<file path="src/rtl/turn_countdown_if.sv">
// Tick/control bundle between the game timer, the game FSM and the turn countdown.
// The master drives timeUp/start/pause/ack; the slave (turn_countdown) returns the count and status.
`timescale 1ns/1ps
interface turn_countdown_if #(
    parameter int WIDTH = 7
);
    logic             timeUp;
    logic             start;
    logic             pause;
    logic             ack;
    logic [WIDTH-1:0] secs_left;
    logic [3:0]       tens;
    logic [3:0]       ones;
    logic             running;
    logic             expired;
    logic             warn;

    modport master (
        output timeUp, start, pause, ack,
        input  secs_left, tens, ones, running, expired, warn
    );

    modport slave (
        input  timeUp, start, pause, ack,
        output secs_left, tens, ones, running, expired, warn
    );
endinterface

</file>
<file path="src/rtl/turn_countdown.sv">
// Per-turn seconds countdown driven by the timer's timeUp level, with BCD digits and a sticky expired flag.
// Optional low-time warning output is built only when TURN_WARN_EN is defined.
`timescale 1ns/1ps
module turn_countdown #(
    parameter int START_SECS = 15,
    parameter int WIDTH      = 7,
    parameter int WARN_SECS  = 5
) (
    input  logic               C_50Mhz,
    input  logic               rst_n,
    turn_countdown_if.slave    bus
);
    localparam logic [WIDTH-1:0] START_V = WIDTH'(START_SECS);
    localparam bit PARAMS_OK = (START_SECS >= 0) && (START_SECS <= 99) &&
                               (START_SECS < (2 ** WIDTH)) &&
                               (WARN_SECS >= 0) && (WARN_SECS <= 99);

    // An illegal parameter set refers to a module that does not exist, stopping elaboration.
    if (!PARAMS_OK) begin : g_illegal_params
        turn_countdown_illegal_parameters u_stop ();
    end

    typedef enum logic [1:0] {IDLE, RUN, PAUSED, EXPIRED} state_t;

    state_t           state, state_n;
    logic [WIDTH-1:0] secs_q, secs_n;
    logic             tick_d;
    logic             tick;
    logic             running_q;
    logic             expired_q;
    logic [7:0]       bcd;

    function automatic logic [WIDTH-1:0] sat_dec(input logic [WIDTH-1:0] v);
        return (v == '0) ? v : v - WIDTH'(1);
    endfunction

    function automatic logic [7:0] to_bcd(input logic [WIDTH-1:0] v);
        return {4'(int'(v) / 10), 4'(int'(v) % 10)};
    endfunction

    assign tick = bus.timeUp & ~tick_d;

    always_comb begin
        state_n = state;
        secs_n  = secs_q;
        case (state)
            IDLE: begin
                if (bus.start) begin
                    state_n = RUN;
                    secs_n  = START_V;
                end
            end
            RUN: begin
                if (bus.start) begin
                    secs_n = START_V;
                end else if (secs_q == '0) begin
                    state_n = EXPIRED;
                end else if (bus.pause) begin
                    state_n = PAUSED;
                end else if (tick) begin
                    secs_n = sat_dec(secs_q);
                    // Reaching zero flags expiry on the same edge as the last decrement.
                    if (secs_q == WIDTH'(1)) state_n = EXPIRED;
                end
            end
            PAUSED: begin
                if (bus.start) begin
                    state_n = RUN;
                    secs_n  = START_V;
                end else if (!bus.pause) begin
                    state_n = RUN;
                end
            end
            EXPIRED: begin
                secs_n = '0;
                if (bus.start) begin
                    state_n = RUN;
                    secs_n  = START_V;
                end else if (bus.ack) begin
                    state_n = IDLE;
                    secs_n  = START_V;
                end
            end
            default: begin
                state_n = IDLE;
                secs_n  = START_V;
            end
        endcase
    end

    always_ff @(posedge C_50Mhz or negedge rst_n) begin
        if (!rst_n) begin
            state     <= IDLE;
            secs_q    <= START_V;
            tick_d    <= 1'b0;
            running_q <= 1'b0;
            expired_q <= 1'b0;
        end else begin
            state     <= state_n;
            secs_q    <= secs_n;
            tick_d    <= bus.timeUp;
            running_q <= (state_n == RUN);
            expired_q <= (state_n == EXPIRED);
        end
    end

`ifdef TURN_WARN_EN
    localparam logic [WIDTH-1:0] WARN_V = WIDTH'(WARN_SECS);
    logic warn_q;

    always_ff @(posedge C_50Mhz or negedge rst_n) begin
        if (!rst_n) begin
            warn_q <= 1'b0;
        end else begin
            warn_q <= ((state_n == RUN) || (state_n == PAUSED)) &&
                      (secs_n != '0) && (secs_n <= WARN_V);
        end
    end

    assign bus.warn = warn_q;
`else
    assign bus.warn = 1'b0;
`endif

    assign bcd           = to_bcd(secs_q);
    assign bus.tens      = bcd[7:4];
    assign bus.ones      = bcd[3:0];
    assign bus.secs_left = secs_q;
    assign bus.running   = running_q;
    assign bus.expired   = expired_q;
endmodule

</file>
<file path="src/flat_wrapper.sv">
// flat-port wrapper written by rule: the top's interface ports become plain ports
module turn_countdown_flat 
#(
    parameter int START_SECS = 15,
    parameter int WIDTH      = 7,
    parameter int WARN_SECS  = 5
)
  (C_50Mhz, rst_n, bus_timeUp, bus_start, bus_pause, bus_ack, bus_secs_left, bus_tens, bus_ones, bus_running, bus_expired, bus_warn);
  turn_countdown_if #(.WIDTH(WIDTH)) bus_i ();
  input  logic C_50Mhz;
  input  logic rst_n;
  input wire logic [$bits(bus_i.timeUp)-1:0] bus_timeUp;
  input wire logic [$bits(bus_i.start)-1:0] bus_start;
  input wire logic [$bits(bus_i.pause)-1:0] bus_pause;
  input wire logic [$bits(bus_i.ack)-1:0] bus_ack;
  output wire logic [$bits(bus_i.secs_left)-1:0] bus_secs_left;
  output wire logic [$bits(bus_i.tens)-1:0] bus_tens;
  output wire logic [$bits(bus_i.ones)-1:0] bus_ones;
  output wire logic [$bits(bus_i.running)-1:0] bus_running;
  output wire logic [$bits(bus_i.expired)-1:0] bus_expired;
  output wire logic [$bits(bus_i.warn)-1:0] bus_warn;
  assign bus_i.timeUp = bus_timeUp;
  assign bus_i.start = bus_start;
  assign bus_i.pause = bus_pause;
  assign bus_i.ack = bus_ack;
  assign bus_secs_left = bus_i.secs_left;
  assign bus_tens = bus_i.tens;
  assign bus_ones = bus_i.ones;
  assign bus_running = bus_i.running;
  assign bus_expired = bus_i.expired;
  assign bus_warn = bus_i.warn;
  turn_countdown #(.START_SECS(START_SECS), .WIDTH(WIDTH), .WARN_SECS(WARN_SECS)) u_core (.C_50Mhz(C_50Mhz), .rst_n(rst_n), .bus(bus_i));
endmodule
</file>
<file path="config.mk">
export PLATFORM = ihp-sg13g2
export DESIGN_NAME = turn_countdown_flat
export DESIGN_NICKNAME = d
export VERILOG_FILES = /design/src/rtl/turn_countdown_if.sv /design/src/rtl/turn_countdown.sv /design/src/flat_wrapper.sv
export SDC_FILE = /design/constraint.sdc
export NUM_CORES = 1
export LEC_CHECK = 0
export ABC_CLOCK_PERIOD_IN_PS = 1400
export BUFFER_PORTS_ARGS = -buffer_cell sg13g2_buf_2
export CAP_MARGIN = 15
export CORE_MARGIN = 20
export CORE_UTILIZATION = 30
export CTS_BUF_LIST = sg13g2_buf_4
export DETAILED_ROUTE_END_ITERATION = 16
export PLACE_DENSITY = 0.48
export SYNTH_ARGS = -nofsm -noshare
export SYNTH_HDL_FRONTEND = slang
export SYNTH_SLANG_ARGS = --single-unit
</file>
<file path="constraint.sdc">
create_clock -name C_50Mhz -period 1.4 [get_ports C_50Mhz]
set_clock_uncertainty 0.1 [all_clocks]
set_input_delay 0 -clock C_50Mhz [delete_from_list [all_inputs] [get_ports C_50Mhz]]
set_output_delay 0 -clock C_50Mhz [all_outputs]
set_load 0.02 [all_outputs]
</file>
# Yosys cells after proc, flatten, opt, wreduce, memory -nomap -nowiden
# Index checks and enable logic that the tools add are counted.
dict set report word_totals {
  register_bits 12
  in_bits 6
  memories 0
  ramBits 0
  elab_cells 43
  rom_bits 0
  latch_bits 0
  out_inout_bits 18
}
dict set report op_classes {
  n_eq_ne 10
  multipliers 0
  shift 0
  n_mux 19
  n_reduce_logical 4
  n_addsub 1
  n_lt_le_gt_ge 0
  bitwise 2
  div 2
}
# op n
set ops {}
lappend ops {{$mux W7} 6}
lappend ops {{$div A8 B5 Y32 const B} 1}
lappend ops {{$mod A8 B5 Y32 const B} 1}
lappend ops {{$pmux W7 S3} 1}
lappend ops {{$mux W2} 10}
lappend ops {{$pmux W2 S4} 1}
lappend ops {{$eq A7 B1 Y1 const B} 1}
lappend ops {{$logic_not A7 Y1} 1}
lappend ops {{$sub A7 B1 Y7 const B} 1}
lappend ops {{$eq A2 B2 Y1 const B} 3}
lappend ops {{$ne A3 B3 Y1 const B} 2}
lappend ops {{$eq A2 B1 Y1 const B} 2}
lappend ops {{$mux W4} 1}
lappend ops {{$reduce_and A4 Y1} 1}
lappend ops {{$ne A3 B2 Y1 const B} 1}
lappend ops {{$logic_not A2 Y1} 1}
lappend ops {{$ne A2 B1 Y1 const B} 1}
lappend ops {{$reduce_or A2 Y1} 1}
lappend ops {{$and A1 B1 Y1} 1}
lappend ops {{$not A1 Y1} 1}

# Logic depth before layout (Yosys ltp)
# Gate-level depths: netlist (run 1).
dict set report logic_depth {
  word_depth 8
  mapped_depth 7
  depth_no_buf 5
}

# Least setup slack after synthesis (run 1)
# No wires, ideal clock.
dict set report synth_path {
  kind {reg2out}
  from {register u_core.secs_q[4] (netlist: u_core.bus.secs_left[4])}
  to {output bus_tens[0]}
  arrival_ns 0.990
  slack_ns 0.310
  required_time_ns 1.300
  stages_incl_launch_ff 7
  cell_sequence {dfrbpq_1 buf_2 nor2b_2 nand2_1 nor2b_1 a221oi_1 o21ai_1}
}
dict set report synth_via {
  elab_chain_cells 1
}
# item line_no
set synth_lines {}
lappend synth_lines {{start, declared} turn_countdown.sv:26} ;# logic [WIDTH-1:0] secs_q, secs_n;
lappend synth_lines {{start signal, assigned} turn_countdown.sv:100} ;# secs_q <= secs_n;
lappend synth_lines {{$div A8 B5 Y32} turn_countdown.sv:38} ;# return {4'(int'(v) / 10), 4'(int'(v) % 10)};
lappend synth_lines {{end, declared} flat_wrapper.sv:17} ;# output wire logic [$bits(bus_i.tens)-1:0] bus_tens;
# Every way passes these cells.

# Worst setup path in the final report (run 1)
dict set report layout_path {
  from {register u_core.secs_q[1] (netlist: u_core.bus.secs_left[1])}
  to {output bus_ones[1]}
}
dict set report layout_via {
  elab_chain_cells 1
}
# item line_no
set layout_lines {}
lappend layout_lines {{$mod A8 B5 Y32} turn_countdown.sv:38}
lappend layout_lines {{end, declared} flat_wrapper.sv:18} ;# output wire logic [$bits(bus_i.ones)-1:0] bus_ones;
# Every way passes these cells.

==> impl_summary.txt, run 1 <==
----------------------------------------------------
[Cells and area]
  Area growth syn-to-layout ... 18.5%
  Most frequent standard cell in the layout excluding fill and tap cells ... buf_2
  Antenna fix cells ... 0
  Final core occ ... 37.1%
  Post-layout instance count excluding filler cells ... around 210
  Share of layout cells above drive strength 1 ... 18.4%
  Count of nets after finishing ... 215
  Most frequent cells in the layout ... buf_2, nand2_1, buf_1, o21ai_1, nor2_1

[Yosys]
  Mapped Avg Cell Area ... 12.1 um^2
  Post-synthesis cell area ... roughly 2000 um^2
  Yosys warns ... 1
  Nets in the synthesized netlist ... 173
  Top FF cell, synth ... dfrbpq_1
  Post-synthesis share of cell area spent on xor and xnor gates ... 1.43%
  Post-synthesis sequential element count ... 12
  Area share of and/or/nand/nor cells after synthesis ... roughly two fifths
  Seq/Total Area, Yosys ... 29.0%
  Area fraction in compound gates after synthesis ... a little over a fifth
  Largest family of logic cells by synthesized area ... simple AND/OR/NAND/NOR gates
  Mux share of post-synthesis cell area ... 0%
  Unique cell type count in the Yosys netlist ... 27
  Post-synthesis cell count ... 167

[Global route]
  Vias in the first global route ... between 1k and 1.5k
  Number of antenna violations at the first check in global routing ... 0
  Maximum number of pins on one net before global-route repair ... 9
  Congestion Overflow GR ... 0
  Overall routing resource usage ... 4.30%
  Global-route wire length before repair ... about 7200 um

[Setup path]
  Worst Reg2Reg Path Length in Cells ... 5
  Required time of the critical path ... approximately 1300 ps
  Maximum fanout along the worst path ... 7
  Worst R2R Start ... u_core.bus.secs_left[2]$_DFFE_PN1P_
  Worst Setup EP ... bus_ones[1]
  Reg2Reg Setup Slack ... 210 ps
  Reg-to-Reg End ... u_core.bus.secs_left[2]$_DFFE_PN1P_
  Element type at the critical path start ... flip-flop
  Critical path, cell by cell ... buf_1, inv_1, nand2_1, o21ai_1, a221oi_1, a22oi_1, buf_2
  Worst setup startpoint ... u_core.bus.secs_left[1]$_DFFE_PN1P_
  Critical path's slowest cell ... dfrbpq_1
  Nature of the critical path endpoint ... output pin
  Worst EP arrival ... 1250 ps
  Crit-path max cell delay ... 220 ps
  Class of the most critical setup path ... flip-flop to output pin

[Pwr]
  Pwr Density ... 319 nW/um^2
  Sequential share of power ... 63.6%
  Reported leakage power ... 0.260 uW
  Largest vdd supply drop ... 5900 uV
  Clk pwr share ... 19.8%
  Combinational group share of total power ... 16.6%
  Switching power share of the total ... 20.7%
  Switching power ... 159 uW
  Int Power ... roughly 600 uW

[Status]
  Result of the run ... finished, final reports clean

[Job]
  Max Cap Viol ... 0

[STA]
  Count of final max-slew check failures ... 0
  Final worst-path cycle share ... 96.5%
  Max-fanout violation count ... 0
  Pin slew with the least headroom to its limit ... 209 ps
  F_max ... 0.740 GHz
  Aggregate negative setup slack ... 0 ps
  Finish-stage setup viols ... 0
  Slew Limit Headroom ... 91.7%
  Final min period ... 1350 ps
  Hold Violations, Final ... 0

[Clock tree]
  Maximum buffer depth of the clock tree ... 2
  Clock-pin slew reported for the worst setup and hold paths after clock tree synthesis ... 50 ps
  TritonCTS buffer count ... 3
  Count of H-tree levels built during CTS ... 1
  Clock Latency Late Sink ... 170 ps
  TritonCTS clock tree ... done
  Clock tree root buffer cell ... buf_4
  Clock Sinks ... 12

[Routing]
  Total DRC errors in the routed layout ... 0
  Drt pass-1 iters ... 4
  Average routed wire per standard cell ... 22.8 um
  Initial detailed-routing violation count ... between 100 and 150
  Vias/cell ... 6.40
  DRT antenna net count ... 0
  Count of vias placed by the detailed router ... 1325
  Final Routed Wirelength ... 4730 um

[Die]
  Width of the die ... approximately 120 um
  Core Box Area ... roughly 6500 um^2
  Count of boundary I/O pins ... 24
  Die Outline Area ... ~15000 um^2
  Height of the chip ... 122 um
  Starting density of the core ... a little under a third
  # Taps ... 0
  Placement row count ... 21

[Place]
  RD Place Congestion ... 0.489
  Number of cells in the design after placement ... a little under 200
  Detailed-placement wirelength estimate ... 3730 um
  Number of buffers added on ports ... 22

[Min path]
  Type of the worst min-delay path ... input port to flip-flop

----------------------------------------------------
## power groups by stage
stage	combinational (uW)	clock [uW]	sequential [uW]
4_1_cts	126	157	487
2_1_floorplan	74.0	0	495
5_1_grt	139	167	488
6_report	127	152	487
3_5_place_dp	120	0	492
3_3_place_gp	121	0	492
## cell usage after synthesis, types with 3 or more instances
cell type	count	area, um^2
nand2_1	22	160
dfrbpq_1	12	588
nand4_1	7	76.2
nand2b_1	5	45.4
nor3_1	8	72.6
buf_1	9	65.3
a21oi_1	8	72.6
o21ai_1	21	191
buf_2	4	36.3
and3_1	3	38.1
nor2b_1	7	63.5
and2_1	4	36.3
nand3b_1	3	38.1
nor2_1	16	116
nand3_1	6	54.4
a22oi_1	5	54.2
a221oi_1	6	87.1
inv_1	8	43.5
## critical path: cells and delay by family (launching register included)
family / cells / cell delay, ps
flops: 1 / 220
simple gates: 1 / 100
compound gates: 3 / 340
buf+inv: 3 / 420
## final cells by class
| cell class | count | area (um^2) |
|---|---|---|
| Clock buffer | 3 | 43.5 |
| Timing Repair Buffer | 51 | 445 |
| Tie cell | 1 | 7.26 |
| Inverter | 8 | 43.5 |
| Sequential cell | 12 | 590 |
| Fill cell | 448 | 4080 |
| Multi-Input combinational cell | 132 | 1270 |
## registers in the layout (all words and copies together), names as in the netlist
signal,cells
u_core.bus.running,1
u_core.bus.expired,1
u_core.state,2
u_core.bus.secs_left,7
u_core.tick_d,1
## repair_timing
action	CTS	global route
setup endpoints to repair	0	4
hold buffers	3	0
endpoints found under the hold margin	13	0
setup buffers	0	4
resized for setup	0	8
## worst min path at each step
stage / start / endpoint / slack (ps) / cells past startpoint
CTS: bus_pause / u_core.bus.running$_DFF_PN0_ / 3 / 3
floorplan: bus_timeUp / u_core.tick_d$_DFF_PN0_ / -70 / 0
global route: bus_pause / u_core.bus.running$_DFF_PN0_ / 10 / 3
detailed placement: bus_timeUp / u_core.tick_d$_DFF_PN0_ / -2 / 1
global placement: bus_timeUp / u_core.tick_d$_DFF_PN0_ / -3 / 1
finish: bus_pause / u_core.bus.running$_DFF_PN0_ / 7 / 3
## metrics by stage
stage	total power [uW]	hold slack, ps	setup slack, ps	area (um^2)
floorplan	569	-67.8	310	2030
global placement	613	-3.10	194	2260
detailed placement	612	-2.30	214	2260
CTS	770	3.43	18.3	2350
global route	794	13.1	-33.2	2400
finish	765	6.66	48.6	2400
## layer usage
metal | wire, um | track usage [%]
Metal2 | 2450 | 10.8
Metal3 | 2120 | 6.88
Metal4 | 138 | 0
Metal5 | 14 | 0
## kinds of logic (layout without fill, tap and decap cells)
kind of cell,count (synthesis),in the layout
AOI/OAI and AO/OA,42,42
xor gates and xnor gates,2,2
and+or+nand+nor,88,88
buffers and inverters,22,62
DFF,12,12
other,1,1
(Power assumes the default switching activity.)
==> run 2, diff against run 1 <==
Settings changed: PLACE_DENSITY 0.48 to 0.44, SLEW_MARGIN set to 20.
==> run 2 against run 1 <==
Against the previous run:
- largest power group unchanged
- critical endpoint is now bus_ones[2]
- sequential power hardly changed
- worst setup slack better by 46 ps
- cell count is 1.9% higher
==> impl_summary.txt, run 2 (synthesis results as in run 1) <==
----------------------------------------------------
[Die]
  Core Box Area ... 6480 um^2 (unchanged)
  Starting density of the core ... 31.3% (unchanged)
  Die Outline Area ... 14900 um^2 (unchanged)
  Width of the die ... 122 um (unchanged)
  Placement row count ... 21 (unchanged)
  # Taps ... 0 (unchanged)
  Count of boundary I/O pins ... 24 (unchanged)
  Height of the chip ... 122 um (unchanged)

[Setup path]
  Required time of the critical path ... 1300 ps (about the same)
  Worst EP arrival ... 1210 ps (was 1250 ps)
  Class of the most critical setup path ... flip-flop to output pin (unchanged)
  Maximum fanout along the worst path ... 8 (was 7)
  Nature of the critical path endpoint ... output pin (unchanged)
  Element type at the critical path start ... flip-flop (unchanged)

[Routing]
  Total DRC errors in the routed layout ... 0 (unchanged)
  Initial detailed-routing violation count ... 89 (was 130)
  Average routed wire per standard cell ... 23.6 um (was 22.8 um)
  Drt pass-1 iters ... 4 (unchanged)
  Count of vias placed by the detailed router ... 1326 (was 1325)
  DRT antenna net count ... 0 (unchanged)
  Final Routed Wirelength ... 4990 um (was 4730 um)
  Vias/cell ... 6.28 (was 6.40)

[Clock tree]
  TritonCTS clock tree ... done (unchanged)
  TritonCTS buffer count ... 3 (unchanged)
  Clock Sinks ... 12 (unchanged)
  Clock tree root buffer cell ... buf_4 (unchanged)
  Count of H-tree levels built during CTS ... 1 (unchanged)
  Clock-pin slew reported for the worst setup and hold paths after clock tree synthesis ... 50 ps (about the same)
  Clock Latency Late Sink ... 170 ps (about the same)
  Maximum buffer depth of the clock tree ... 2 (unchanged)

[Cells and area]
  Area growth syn-to-layout ... 21.4% (was 18.5%)
  Count of nets after finishing ... 219 (was 215)
  Antenna fix cells ... 0 (unchanged)
  Share of layout cells above drive strength 1 ... 20.9% (was 18.4%)
  Flip-flop count of the largest register, all copies and words added ... 7 (unchanged)
  Most frequent standard cell in the layout excluding fill and tap cells ... buf_2 (unchanged)
  Post-layout instance count excluding filler cells ... 211 (was 207)
  Most frequent cells in the layout ... buf_2, nand2_1, buf_1, o21ai_1, nor2_1 (unchanged)

[Pwr]
  Reported leakage power ... 0.253 uW (was 0.260 uW)
  Largest vdd supply drop ... 4430 uV (was 5900 uV)
  Pwr Density ... 311 nW/um^2 (was 319 nW/um^2)

[Job]
  Max Cap Viol ... 0 (unchanged)

[STA]
  Slew Limit Headroom ... 91.1% (was 91.7%)
  Min Hold Slack ... 18.7 ps (was 6.66 ps)
  Final worst-path cycle share ... 93.3% (was 96.5%)
  Count of final max-slew check failures ... 0 (unchanged)
  Pin slew with the least headroom to its limit ... 222 ps (was 209 ps)
  Finish-stage setup viols ... 0 (unchanged)
  Max-fanout violation count ... 0 (unchanged)
  Aggregate negative setup slack ... 0 ps (unchanged)
  Final min period ... 1310 ps (was 1350 ps)
  Hold Violations, Final ... 0 (unchanged)
  F_max ... 0.766 GHz (was 0.740 GHz)

[Global route]
  Vias in the first global route ... 1296 (was 1222)
  Congestion Overflow GR ... 0 (unchanged)
  Overall routing resource usage ... 4.69% (was 4.30%)
  Global-route wire length before repair ... 7820 um (was 7240 um)
  Number of antenna violations at the first check in global routing ... 0 (unchanged)
  Maximum number of pins on one net before global-route repair ... 9 (unchanged)

[Place]
  Number of cells in the design after placement ... 199 (was 197)
  RD Place Congestion ... 0.498 (was 0.489)
  Detailed-placement wirelength estimate ... 4010 um (was 3730 um)
  Number of buffers added on ports ... 22 (unchanged)

[Min path]
  Type of the worst min-delay path ... input port to flip-flop (unchanged)

[Status]
  Result of the run ... finished, final reports clean (unchanged)

----------------------------------------------------
[run 2: cell count changes in the layout (fill, tap and decap cells not counted), sizes merged]
| cell | previous run | this run |
|---|---|---|
| buf | 51 | 55 |
[run 2: power by group]
part           switching (uW)  internal (uW)  total (uW)
clock network            73.0           78.9         152
registers                6.50            479         485
logic                    78.6           50.2         129
[run 2: area by class of cell]
class | instances | area [um^2]
tie | 1 | 7.26
multi-input combinational | 132 | 1280
clock buffer | 3 | 43.5
fill | 467 | 4020
sequential | 12 | 591
timing repair buffer | 55 | 497
inverter | 8 | 43.5
[run 2: critical path, stage by stage (launching register included)]
cell      delay [ps]
dfrbpq_2         220
buf_4            130
buf_2            130
o21ai_1          100
a221oi_1         130
nand2b_1         100
nand4_1          110
buf_2            120
[run 2: metrics by stage]
| stage | total power (uW) | util (%) | setup slack [ps] | instance area [um^2] |
|---|---|---|---|---|
| finish | 766 | 38.0 | 94.3 | 2460 |
| global route | 802 | 38.0 | -3.15 | 2460 |
| CTS | 771 | 36.7 | 11.0 | 2380 |
| detailed placement | 612 | 35.2 | 113 | 2280 |
| global placement | 613 | 35.2 | 122 | 2280 |
| floorplan | 569 | - | 310 | 2030 |
[run 2: what timing repair did]
action | 4_1_cts | 5_1_grt
resized for setup | 3 | 12
setup endpoints to repair | 2 | 4
hold buffers | 3 | 0
hold endpoints to repair | 12 | 0
setup buffers | 0 | 6
[run 2: path summary, 6_finish.rpt]
check | startpoint | to | slack, ps | cells after the start
max in group asynchronous | rst_n | u_core.bus.secs_left[4]$_DFFE_PN0P_ | 620 | 3
setup / recovery | u_core.bus.secs_left[1]$_DFFE_PN1P_ | bus_ones[2] | 90 | 7
setup reg to reg | u_core.bus.secs_left[2]$_DFFE_PN1P_ | u_core.bus.secs_left[2]$_DFFE_PN1P_ | 200 | 5
min in group asynchronous | rst_n | u_core.bus.secs_left[1]$_DFFE_PN1P_ | 290 | 2
hold reg to reg | u_core.bus.secs_left[6]$_DFFE_PN0P_ | u_core.bus.secs_left[6]$_DFFE_PN0P_ | 230 | 1
hold / removal | bus_ack | u_core.bus.secs_left[3]$_DFFE_PN1P_ | 20 | 4
[run 2: routing by layer]
layer / up-vias / global-route usage, % / wire length, um
Metal2: 608 / 12.1 / 2650
Metal5: - / 0 / 0
Metal3: 37 / 7.08 / 2130
Metal1: 681 / - / -
Metal4: 0 / 0.163 / 207
